$ cat src/rtl/cpu_boot_sequencer.sv
// Boot/run controller: holds the CPU in reset, streams a program image into
// instruction memory, releases reset after a hold, then supervises the run.
module cpu_boot_sequencer #(
    parameter int DATA_W     = 16,
    parameter int ADDR_W     = 8,
    parameter int PROG_DEPTH = 256,
    parameter int RST_HOLD   = 4,
    parameter int WDT_CYCLES = 1024
) (
    input  logic              clk,
    input  logic              rst,
    input  logic              start,
    input  logic              load_valid,
    input  logic [DATA_W-1:0] load_data,
    input  logic              load_last,
    output logic              load_ready,
    output logic              imem_we,
    output logic [ADDR_W-1:0] imem_addr,
    output logic [DATA_W-1:0] imem_wdata,
    output logic              cpu_rst,
    input  logic              cpu_halt,
    input  logic [DATA_W-1:0] data_mem_to_cpu,
    output logic [ADDR_W:0]   word_count,
    output logic [DATA_W-1:0] result,
    output logic              run_done,
    output logic              timeout
);

    localparam int HOLD_W = $clog2(RST_HOLD + 1);
    localparam int WDT_W  = $clog2(WDT_CYCLES);

    localparam logic [ADDR_W:0]   DEPTH_C     = (ADDR_W + 1)'(PROG_DEPTH);
    localparam logic [ADDR_W:0]   WC_ONE_C    = (ADDR_W + 1)'(1);
    localparam logic [HOLD_W-1:0] HOLD_LAST_C = HOLD_W'(RST_HOLD);
    localparam logic [HOLD_W-1:0] HOLD_ONE_C  = HOLD_W'(1);
    // Expiry is detected one count early so timeout lands on edge R+WDT_CYCLES-1.
    localparam logic [WDT_W-1:0]  WDT_LAST_C  = WDT_W'(WDT_CYCLES - 2);
    localparam logic [WDT_W-1:0]  WDT_ONE_C   = WDT_W'(1);

    typedef enum logic [2:0] {
        ST_IDLE    = 3'd0,
        ST_LOAD    = 3'd1,
        ST_HOLD    = 3'd2,
        ST_RUN     = 3'd3,
        ST_DONE    = 3'd4,
        ST_TIMEOUT = 3'd5
    } state_e;

    state_e             state_q, state_d;
    logic [ADDR_W:0]    word_count_q, word_count_d;
    logic [HOLD_W-1:0]  hold_cnt_q, hold_cnt_d;
    logic [WDT_W-1:0]   wdt_q, wdt_d;
    logic               cpu_rst_q, cpu_rst_d;
    logic               imem_we_q, imem_we_d;
    logic [ADDR_W-1:0]  imem_addr_q, imem_addr_d;
    logic [DATA_W-1:0]  imem_wdata_q, imem_wdata_d;
    logic [DATA_W-1:0]  result_q, result_d;
    logic               run_done_q, run_done_d;
    logic               timeout_q, timeout_d;

    logic               load_ready_s;
    logic               handshake_s;
    logic [ADDR_W:0]    word_inc_s;

    assign load_ready_s = (state_q == ST_LOAD) && (word_count_q < DEPTH_C);
    assign handshake_s  = load_valid & load_ready_s;
    assign word_inc_s   = word_count_q + WC_ONE_C;

    // Next-state and next-output decode for the boot/run FSM.
    always_comb begin
        state_d      = state_q;
        word_count_d = word_count_q;
        hold_cnt_d   = hold_cnt_q;
        wdt_d        = wdt_q;
        cpu_rst_d    = cpu_rst_q;
        imem_we_d    = 1'b0;
        imem_addr_d  = imem_addr_q;
        imem_wdata_d = imem_wdata_q;
        result_d     = result_q;
        run_done_d   = run_done_q;
        timeout_d    = timeout_q;

        case (state_q)
            ST_IDLE, ST_DONE, ST_TIMEOUT: begin
                cpu_rst_d = 1'b1;
                if (start) begin
                    state_d      = ST_LOAD;
                    word_count_d = {(ADDR_W + 1){1'b0}};
                    result_d     = {DATA_W{1'b0}};
                    run_done_d   = 1'b0;
                    timeout_d    = 1'b0;
                end else begin
                    state_d = state_q;
                end
            end
            ST_LOAD: begin
                cpu_rst_d = 1'b1;
                if (handshake_s) begin
                    imem_we_d    = 1'b1;
                    imem_addr_d  = word_count_q[ADDR_W-1:0];
                    imem_wdata_d = load_data;
                    word_count_d = word_inc_s;
                    if (load_last || (word_inc_s == DEPTH_C)) begin
                        state_d    = ST_HOLD;
                        hold_cnt_d = {HOLD_W{1'b0}};
                    end else begin
                        state_d = ST_LOAD;
                    end
                end else begin
                    imem_we_d = 1'b0;
                end
            end
            ST_HOLD: begin
                if (hold_cnt_q == HOLD_LAST_C) begin
                    state_d   = ST_RUN;
                    wdt_d     = {WDT_W{1'b0}};
                    cpu_rst_d = 1'b0;
                end else begin
                    hold_cnt_d = hold_cnt_q + HOLD_ONE_C;
                    cpu_rst_d  = 1'b1;
                end
            end
            ST_RUN: begin
                // Halt is tested first so it wins over a coincident expiry.
                if (cpu_halt) begin
                    state_d    = ST_DONE;
                    result_d   = data_mem_to_cpu;
                    run_done_d = 1'b1;
                    cpu_rst_d  = 1'b1;
                end else if (wdt_q == WDT_LAST_C) begin
                    state_d   = ST_TIMEOUT;
                    timeout_d = 1'b1;
                    cpu_rst_d = 1'b1;
                end else begin
                    wdt_d     = wdt_q + WDT_ONE_C;
                    cpu_rst_d = 1'b0;
                end
            end
            default: begin
                state_d   = ST_IDLE;
                cpu_rst_d = 1'b1;
            end
        endcase
    end

    // State and registered-output flops with asynchronous active-low reset.
    always_ff @(posedge clk or negedge rst) begin
        if (!rst) begin
            state_q      <= ST_IDLE;
            word_count_q <= {(ADDR_W + 1){1'b0}};
            hold_cnt_q   <= {HOLD_W{1'b0}};
            wdt_q        <= {WDT_W{1'b0}};
            cpu_rst_q    <= 1'b1;
            imem_we_q    <= 1'b0;
            imem_addr_q  <= {ADDR_W{1'b0}};
            imem_wdata_q <= {DATA_W{1'b0}};
            result_q     <= {DATA_W{1'b0}};
            run_done_q   <= 1'b0;
            timeout_q    <= 1'b0;
        end else begin
            state_q      <= state_d;
            word_count_q <= word_count_d;
            hold_cnt_q   <= hold_cnt_d;
            wdt_q        <= wdt_d;
            cpu_rst_q    <= cpu_rst_d;
            imem_we_q    <= imem_we_d;
            imem_addr_q  <= imem_addr_d;
            imem_wdata_q <= imem_wdata_d;
            result_q     <= result_d;
            run_done_q   <= run_done_d;
            timeout_q    <= timeout_d;
        end
    end

    assign load_ready = load_ready_s;
    assign imem_we    = imem_we_q;
    assign imem_addr  = imem_addr_q;
    assign imem_wdata = imem_wdata_q;
    assign cpu_rst    = cpu_rst_q;
    assign word_count = word_count_q;
    assign result     = result_q;
    assign run_done   = run_done_q;
    assign timeout    = timeout_q;

endmodule

$ cat config.mk
export PLATFORM = ihp-sg13g2
export DESIGN_NAME = cpu_boot_sequencer
export DESIGN_NICKNAME = d
export VERILOG_FILES = /design/src/rtl/cpu_boot_sequencer.sv
export SDC_FILE = /design/constraint.sdc
export NUM_CORES = 1
export LEC_CHECK = 0
export ABC_CLOCK_PERIOD_IN_PS = 2900
export BUFFER_PORTS_ARGS = -buffer_cell sg13g2_buf_2
export CORE_MARGIN = 22
export CORE_UTILIZATION = 40
export CTS_BUF_LIST = sg13g2_buf_2 sg13g2_buf_4 sg13g2_buf_8
export DETAILED_ROUTE_END_ITERATION = 16
export GPL_ROUTABILITY_DRIVEN = 0
export PLACE_DENSITY = 0.7
export SYNTH_ARGS = -nofsm -noshare
export SYNTH_HDL_FRONTEND = slang
export SYNTH_SLANG_ARGS = --single-unit
$ cat constraint.sdc
create_clock -name clk -period 2.9 [get_ports clk]
set_input_delay 0.145 -clock clk [delete_from_list [all_inputs] [get_ports clk]]
set_output_delay 0.145 -clock clk [all_outputs]
set_load 0.02 [all_outputs]
==> impl_metrics.tcl, run 1 <==
set metrics [dict create \
    fin_skew_ns 0.00546 \
    switchingPower_mw 0.950 \
    synth_simple_gate_area_frac 0.170 \
    syn_area_per_cell_um2 19.1 \
    maxCapViolCount 0 \
    h-tree-depth 4 \
    path_cells "nor2b_2, nand3_1, buf_1, and2_1, buf_1, o21ai_1, nand2_1" \
    postPlaceCellArea_mm2 0.00651 \
    synth.top_cell.area_share 0.597 \
    hp-start "load_data[6]" \
    timing.rr.start "state_q[0]" \
    viasPerCell 5.81 \
    max_freq_mhz 679 \
    worst-setup-path-type "register to register" \
    finalSetupViolCount 0 \
    yosys.area_share.xor_xnor 0.0179 \
    ios 92 \
    hold_viol_final 0 \
    initial_utilization 0.408 \
    fin_crit_ns 1.47 \
    initialDrtViolationCount 154 \
    clk_path_buf_depth 2 \
    violations "max-fanout violations" \
    die_w_um 163 \
    clock_latency_ns 0.33 \
    critical-path-top-delay-family "simple AND/OR/NAND/NOR gates" \
    ctsResizeCount 0 \
    hp-class "input pin to register" \
    critPathMostFrequentCell "buf_1" \
    vias 2644 \
    diodes 0 \
    io_buffers 91 \
    cp_slowest_cell "dfrbpq_1" \
    yosysTopAreaCell "dfrbpq_1" \
    synth_compound_area_frac 0.0922 \
    cp_num_buf_inv 2 \
    slowest_delay_ns 0.26 \
    status "finished with violations" \
    synth_comb_area_leader "simple AND/OR/NAND/NOR gates" \
    final.setup.tns_ns 0 \
    p_clk_frac 0.192 \
    comb_power_share 0.278 \
    antenna_left 0 \
    netlist_instances 296 \
    num_tap_cells 0 \
    ys_ff_latch 69 \
    drc 0 \
    end_kind "register" \
    cts.sinks 69 \
    detailed_place_hpwl_mm 8.72 \
    p_int_mw 2.63 \
    cp_max_fo 8 \
    nets 484 \
    cts.clk_slew.worst_paths_ns 0.03 \
    antenna_found_initial 0 \
    syn2layout_area_growth_pct 31.9 \
    fin_crit_sh 0.508 \
    syn_nets 334 \
    dieArea_mm2 0.0266 \
    grt_overflow 0 \
    vdd_drop_max_mv 4.05 \
    fillers 751 \
    drt_first_pass_iters 4 \
    synth_area_leaders "dfrbpq_1, mux2_1, nand2_1, o21ai_1, a21oi_1" \
    p_per_area_mw_per_mm2 479 \
    clock-root-buffer "buf_4" \
    drive_above_1_share 0.251 \
    core_region_area_mm2 0.0139 \
    numCtsBuffers 17 \
    wl_per_cell_um 25.4 \
    grt_pass1_vias 2657 \
    grt_max_degree 17 \
    start_kind "register" \
    rsz0062_at_grt "false" \
    slew_headroom 0.872 \
    p_leak_nw 457 \
    fin_area_mm2 0.00747 \
    hold_slack_ns 0.0129 \
    arrival_ns 1.69 \
    seq_power_share 0.530 \
    ys_warn_count 1 \
    crit_path_start "state_q[0]" \
    ys_seq_area_frac 0.597 \
    wirelength_mm 11.5 \
    required_ns 3.12 \
    synth_area_mm2 0.00566 \
    die_y_um 163 \
    p_sw_frac 0.266 \
    slew_violations 0 \
    ys_types 32 \
    drv_fanout 1 \
    cts_tree "built" \
    synth.area.mux_share 0.0865 \
    grt_pass1_wl_mm 17.7 \
    grtUsageTotal 0.0608 \
    placement_rows 31 \
    tightest_slew_ns 0.321 \
]
worst register-to-register path: cells and delay by family (launching register included):
family          cells  stage delay, ns
simple gates        4            0.62
buf+inv             2            0.36
flops               1            0.26
compound gates      1            0.12
what timing repair did:
item	CTS	global route
endpoints found under the setup margin	0	0
hold endpoints to repair	25	6
hold buffers	25	6
setup buffers	0	0
layout by cell type (no fill, tap or decap):
cell           count
buf_2             91
dfrbpq_1          69
nand2_1           50
o21ai_1           35
dlygate4sd3_1     31
mux2_1            27
buf_1             23
inv_1             22
nor2_1            18
a21oi_1           17
buf_8             16
nand3_1           11
and2_1             7
xor2_1             4
and3_1             3
and4_1             3
nor4_1             3
xnor2_1            3
nor3_1             3
nand2b_1           2
nor2b_1            2
nand4_1            2
nor2b_2            2
a21o_1             2
nor3_2             1
nand3b_1           1
or4_1              1
nor2_2             1
a221oi_1           1
nand2b_2           1
or3_2              1
a22oi_1            1
buf_4              1
layer usage:
| metal | wire (um) | part of all wire | GRT usage |
|---|---|---|---|
| Metal2 | 6230 | 0.54 | 0.155 |
| Metal3 | 4960 | 0.43 | 0.0949 |
| Metal4 | 323 | 0.028 | 0 |
| Metal5 | 21 | 0.0018 | 0 |
Yosys cell counts:
cell type and count:
dfrbpq_1 69, nand2_1 50, o21ai_1 35, mux2_1 27
nor2_1 18, a21oi_1 17, inv_1 11, nand3_1 11
buf_1 9, and2_1 7, xor2_1 4, and3_1 3
and4_1 3, nor3_1 3, nor4_1 3, xnor2_1 3
a21o_1 2, buf_2 2, buf_8 2, nand2b_1 2
nand4_1 2, nor2b_1 2, nor2b_2 2, a221oi_1 1
a22oi_1 1, buf_4 1, nand2b_2 1, nand3b_1 1
nor2_2 1, nor3_2 1, or3_2 1, or4_1 1
per-stage QoR:
step	util	cells	setup slack [ns]	power, mW
after CTS	0.531	449	1.43	3.60
after global placement	0.469	396	1.54	2.86
final	0.538	455	1.43	3.58
after detailed placement	0.469	396	1.45	2.88
after global routing	0.538	455	1.27	3.75
after floorplan	-	296	1.70	2.51
final timing paths:
check / to / cells after the start / slack (ns)
max: word_count[7] / 7 / 1.43
min: imem_wdata[6] / 2 / 0.01
max reg2reg: word_count[7] / 7 / 1.43
min reg2reg: imem_addr[0] / 2 / 0.29
max in group asynchronous: imem_wdata[5] / 5 / 1.78
min in group asynchronous: imem_addr[5] / 2 / 0.36
cell type report:
type	instances	area (um2)	share of cell area
flip-flops and latches	69	3380	0.453
multi-input cells	202	2080	0.278
repair buffers	145	1500	0.201
clock buffers	17	392	0.0525
clock inverters	11	59.9	0.00802
inverters	11	59.9	0.00802
registers in the layout, indices dropped and copies added (netlist names):
| signal | count |
|---|---|
| cpu_rst | 1 |
| hold_cnt_q | 3 |
| imem_addr | 8 |
| imem_wdata | 16 |
| imem_we | 1 |
| result | 16 |
| run_done | 1 |
| state_q | 3 |
| timeout | 1 |
| wdt_q | 10 |
| word_count | 9 |
kinds of logic after synthesis:
family / Yosys count
DFF: 69
xor gates and xnor gates: 7
and+or+nand+nor: 112
buffers and inverters: 25
AOI/OAI and AO/OA: 56
muxes: 27
power groups by stage:
stage | logic (mW) | clock network [mW] | registers (mW)
floorplan | 0.486 | 0 | 2.03
global placement | 0.957 | 0 | 1.90
detailed placement | 0.976 | 0 | 1.91
CTS | 1.00 | 0.702 | 1.90
global route | 1.08 | 0.738 | 1.93
finish | 0.996 | 0.686 | 1.89
Power figures use the tool's default switching activity.
==> run 2, diff against run 1 <==
ABC_CLOCK_PERIOD_IN_PS = 1400   (was 2900)
clock period = 1.4 ns   (was 2.9 ns; I/O delays follow)
==> impl_metrics.tcl, run 2 (same netlist as run 1, synthesis figures left out) <==
set metrics [dict create \
    h-tree-depth 4 \
    postPlaceCellArea_mm2 0.00663 \
    final_cell_mix "buf_2, dfrbpq_1, nand2_1" \
    grt_overflow 0 \
    maxCapViolCount 0 \
    fin_area_mm2 0.00764 \
    dieArea_mm2 0.0266 \
    grtUsageTotal 0.0632 \
    cts.clk_slew.worst_paths_ns 0.04 \
    p_per_area_mw_per_mm2 980 \
    nets 500 \
    fin_crit_sh 0.903 \
    ios 92 \
    p_leak_nw 447 \
    slew_violations 0 \
    fin_crit_ns 1.26 \
    die_w_um 163 \
    end_kind "register" \
    grt_pass1_vias 2785 \
    grt_max_degree 17 \
    wl_per_cell_um 26.0 \
    clk_path_buf_depth 2 \
    vdd_drop_max_mv 7.95 \
    cp_max_fo 8 \
    total_power_mw 7.48 \
    drc 0 \
    antenna_found_initial 0 \
    drive_above_1_share 0.246 \
    die_y_um 163 \
    clock_latency_ns 0.33 \
    initialDrtViolationCount 208 \
    final.setup.tns_ns 0 \
    final_common_cell "buf_2" \
    max_freq_mhz 791 \
    vias 2708 \
    tightest_slew_ns 0.260 \
    viasPerCell 5.75 \
    hold_slack_ns 0.0196 \
    hold_viol_final 0 \
    antenna_left 0 \
    finalSetupViolCount 0 \
    start_kind "register" \
    arrival_ns 1.47 \
    drv_fanout 1 \
    initial_utilization 0.408 \
    diodes 0 \
    fin_skew_ns 0.00570 \
    worst-setup-path-type "register to register" \
    core_region_area_mm2 0.0139 \
    grt_pass1_wl_mm 18.4 \
    hp-class "input pin to register" \
    drt_first_pass_iters 4 \
    violations "max-fanout violations" \
    numCtsBuffers 17 \
    cts_tree "built" \
    cts.sinks 69 \
    slew_headroom 0.896 \
    syn2layout_area_growth_pct 34.8 \
    clock-root-buffer "buf_4" \
    required_ns 1.61 \
    status "finished with violations" \
    rsz0062_at_grt "false" \
    placement_rows 31 \
    io_buffers 91 \
    wirelength_mm 12.2 \
    num_tap_cells 0 \
    detailed_place_hpwl_mm 8.99 \
]
## run 2: critical path, cell delays in order (launching register included)
cell and delay (ns):
dfrbpq_1 0.26, nor2b_2 0.18, nand3_1 0.12, buf_1 0.13, and2_1 0.10, buf_1 0.15, o21ai_1 0.14, o21ai_1 0.07
## run 2: what timing repair did
action,in CTS,in global routing
hold buffers,34,0
setup buffers,0,0
hold endpoints to repair,38,0
gates resized for setup,0,0
## run 2: metrics by stage
stage	util	setup WS, ns	std cells
after global placement	0.477	0.224	409
after detailed placement	0.477	0.165	409
after CTS	0.550	0.149	471
after global routing	0.550	0.0590	471
after floorplan	-	0.203	296
final	0.550	0.136	471
## run 2: layout make-up
cell class	count	area, um2
sequential	69	3380
multi-input combinational	202	2080
clock buffer	17	392
fill	750	6260
inverter	11	59.9
clock inverter	11	59.9
timing repair buffer	161	1670
## run 2: path summary, 6_finish.rpt
check	start	to	slack (ns)	cells past startpoint
worst max-delay path	state_q[0]	word_count[2]	0.14	7
worst min-delay path	load_last	hold_cnt_q[1]	0.02	4
worst max register to register	state_q[0]	word_count[2]	0.14	7
worst min register to register	result[6]	result[6]	0.29	2
max in group asynchronous	rst	imem_wdata[10]	0.61	4
min in group asynchronous	rst	word_count[5]	0.36	2
## run 2: per-layer routing
metal | up-vias | track usage | wire length, um
Metal1 | 1408 | - | -
Metal2 | 1229 | 0.164 | 6760
Metal3 | 71 | 0.0967 | 5120
Metal4 | 0 | 0.000347 | 358
Metal5 | - | 0 | 0
## run 2: report_power, final
group	total, mW	switching (mW)	internal (mW)
logic	2.12	1.17	0.952
clock network	1.44	0.552	0.884
registers	3.92	0.289	3.63
total	7.48	2.01	5.47
==> run 3, diff against run 2 <==
SETUP_SLACK_MARGIN = 0.15   (was not set)
==> impl_metrics.tcl, run 3 (same netlist as run 1, synthesis figures left out) <==
set metrics [dict create \
    die_y_um 163 \
    drv_fanout 1 \
    switchingPower_mw 2.01 \
    finalSetupViolCount 0 \
    max_freq_mhz 841 \
    pre_cts_slack_ns 0.165 \
    cts_tree "built" \
    viasPerCell 5.68 \
    grt_overflow 0 \
    maxCapViolCount 0 \
    clock-root-buffer "buf_4" \
    arrival_ns 1.39 \
    vias 2685 \
    drc 0 \
    dieArea_mm2 0.0266 \
    p_int_mw 5.49 \
    seq_power_share 0.524 \
    reg2reg_depth 6 \
    clock_latency_ns 0.33 \
    worst-setup-path-type "register to register" \
    diodes 0 \
    fin_crit_ns 1.19 \
    cp_max_fo 8 \
    placement_rows 31 \
    antenna_left 0 \
    wirelength_mm 12.3 \
    fin_area_mm2 0.00766 \
    crit_path_start "state_q[0]" \
    drive_above_1_share 0.258 \
    clk_path_buf_depth 2 \
    hold_path_depth 4 \
    cts.sinks 69 \
    tightest_slew_ns 0.263 \
    core_region_area_mm2 0.0139 \
    required_ns 1.60 \
    p_leak_nw 445 \
    grt_pass1_wl_mm 18.4 \
    initial_utilization 0.408 \
    io_buffers 91 \
    detailed_place_hpwl_mm 8.99 \
    p_clk_frac 0.191 \
    status "finished with violations" \
    total_power_mw 7.49 \
    rsz0062_at_grt "false" \
    p_sw_frac 0.268 \
    grtUsageTotal 0.0632 \
    numCtsBuffers 17 \
    syn2layout_area_growth_pct 35.3 \
    crit_end "imem_addr[0]" \
    h-tree-depth 4 \
    wl_per_cell_um 25.9 \
    drt_first_pass_iters 4 \
    nets 502 \
    die_w_um 163 \
    postPlaceCellArea_mm2 0.00663 \
    fin_crit_sh 0.849 \
    r2r_slack_ns 0.21 \
    num_tap_cells 0 \
    initialDrtViolationCount 212 \
    slew_violations 0 \
    final_util 0.552 \
    grt_pass1_vias 2785 \
    final.setup.tns_ns 0 \
    r2r_end "imem_addr[0]" \
    comb_power_share 0.285 \
    slew_headroom 0.895 \
    end_kind "register" \
    hold_viol_final 0 \
    start_kind "register" \
    final_cell_mix "buf_2, dfrbpq_1, nand2_1" \
    setup_ws_ns 0.211 \
    final_common_cell "buf_2" \
    violations "max-fanout violations" \
    ios 92 \
    antenna_found_initial 0 \
    grt_max_degree 17 \
    hp-class "input pin to register" \
    p_per_area_mw_per_mm2 978 \
    cts.clk_slew.worst_paths_ns 0.04 \
    timing.rr.start "state_q[0]" \
    vdd_drop_max_mv 7.59 \
    fin_skew_ns 0.00607 \
]
run 3: repair_timing:
action | 4_1_cts | 5_1_grt
setup endpoints to repair | 1 | 31
setup buffers | 0 | 2
gates resized for setup | 1 | 5
cloned | 0 | 0
hold endpoints to repair | 38 | 0
pin swaps | 0 | 2
hold buffers | 34 | 0
run 3: worst max-delay path, cell delays in order, from the launching register on:
cell and delay, ns:
dfrbpq_2 0.23, nor2b_2 0.15, nand3_1 0.12, buf_1 0.13, buf_1 0.19, buf_1 0.13, o21ai_1 0.10
run 3: cell type report:
| type | instances | area (um2) |
|---|---|---|
| fill | 750 | 6230 |
| sequential | 69 | 3390 |
| clock buffer | 17 | 392 |
| clock inverter | 11 | 59.9 |
| inverter | 11 | 59.9 |
| multi-input combinational | 202 | 2080 |
| timing repair buffer | 163 | 1690 |
run 3: worst min-delay path by stage:
stage,start,slack [ns],endpoint
floorplan,rst,0.17,cpu_rst
global placement,data_mem_to_cpu[12],0.24,result[12]
detailed placement,data_mem_to_cpu[2],0.24,result[2]
CTS,cpu_halt,0.006,wdt_q[3]
global route,cpu_halt,0.03,timeout
finish,cpu_halt,0.02,wdt_q[3]
run 3: power groups by stage:
stage,Clock [mW],Combinational [mW],Sequential [mW]
6_report,1.43,2.14,3.93
4_1_cts,1.47,2.14,3.92
3_3_place_gp,0,2.04,3.92
2_1_floorplan,0,1.01,4.20
5_1_grt,1.55,2.30,3.99
3_5_place_dp,0,2.06,3.95
run 3: through the flow:
stage,instances,hold WS (ns)
after floorplan,296,0.166
after global placement,409,0.235
after detailed placement,409,0.236
after CTS,471,0.00622
after global routing,473,0.0271
final,473,0.0246
run 3: per-layer routing:
layer,track usage,wire length (um)
Metal2,0.164,6850
Metal3,0.0967,5100
Metal5,0,0
Metal4,0.000347,294
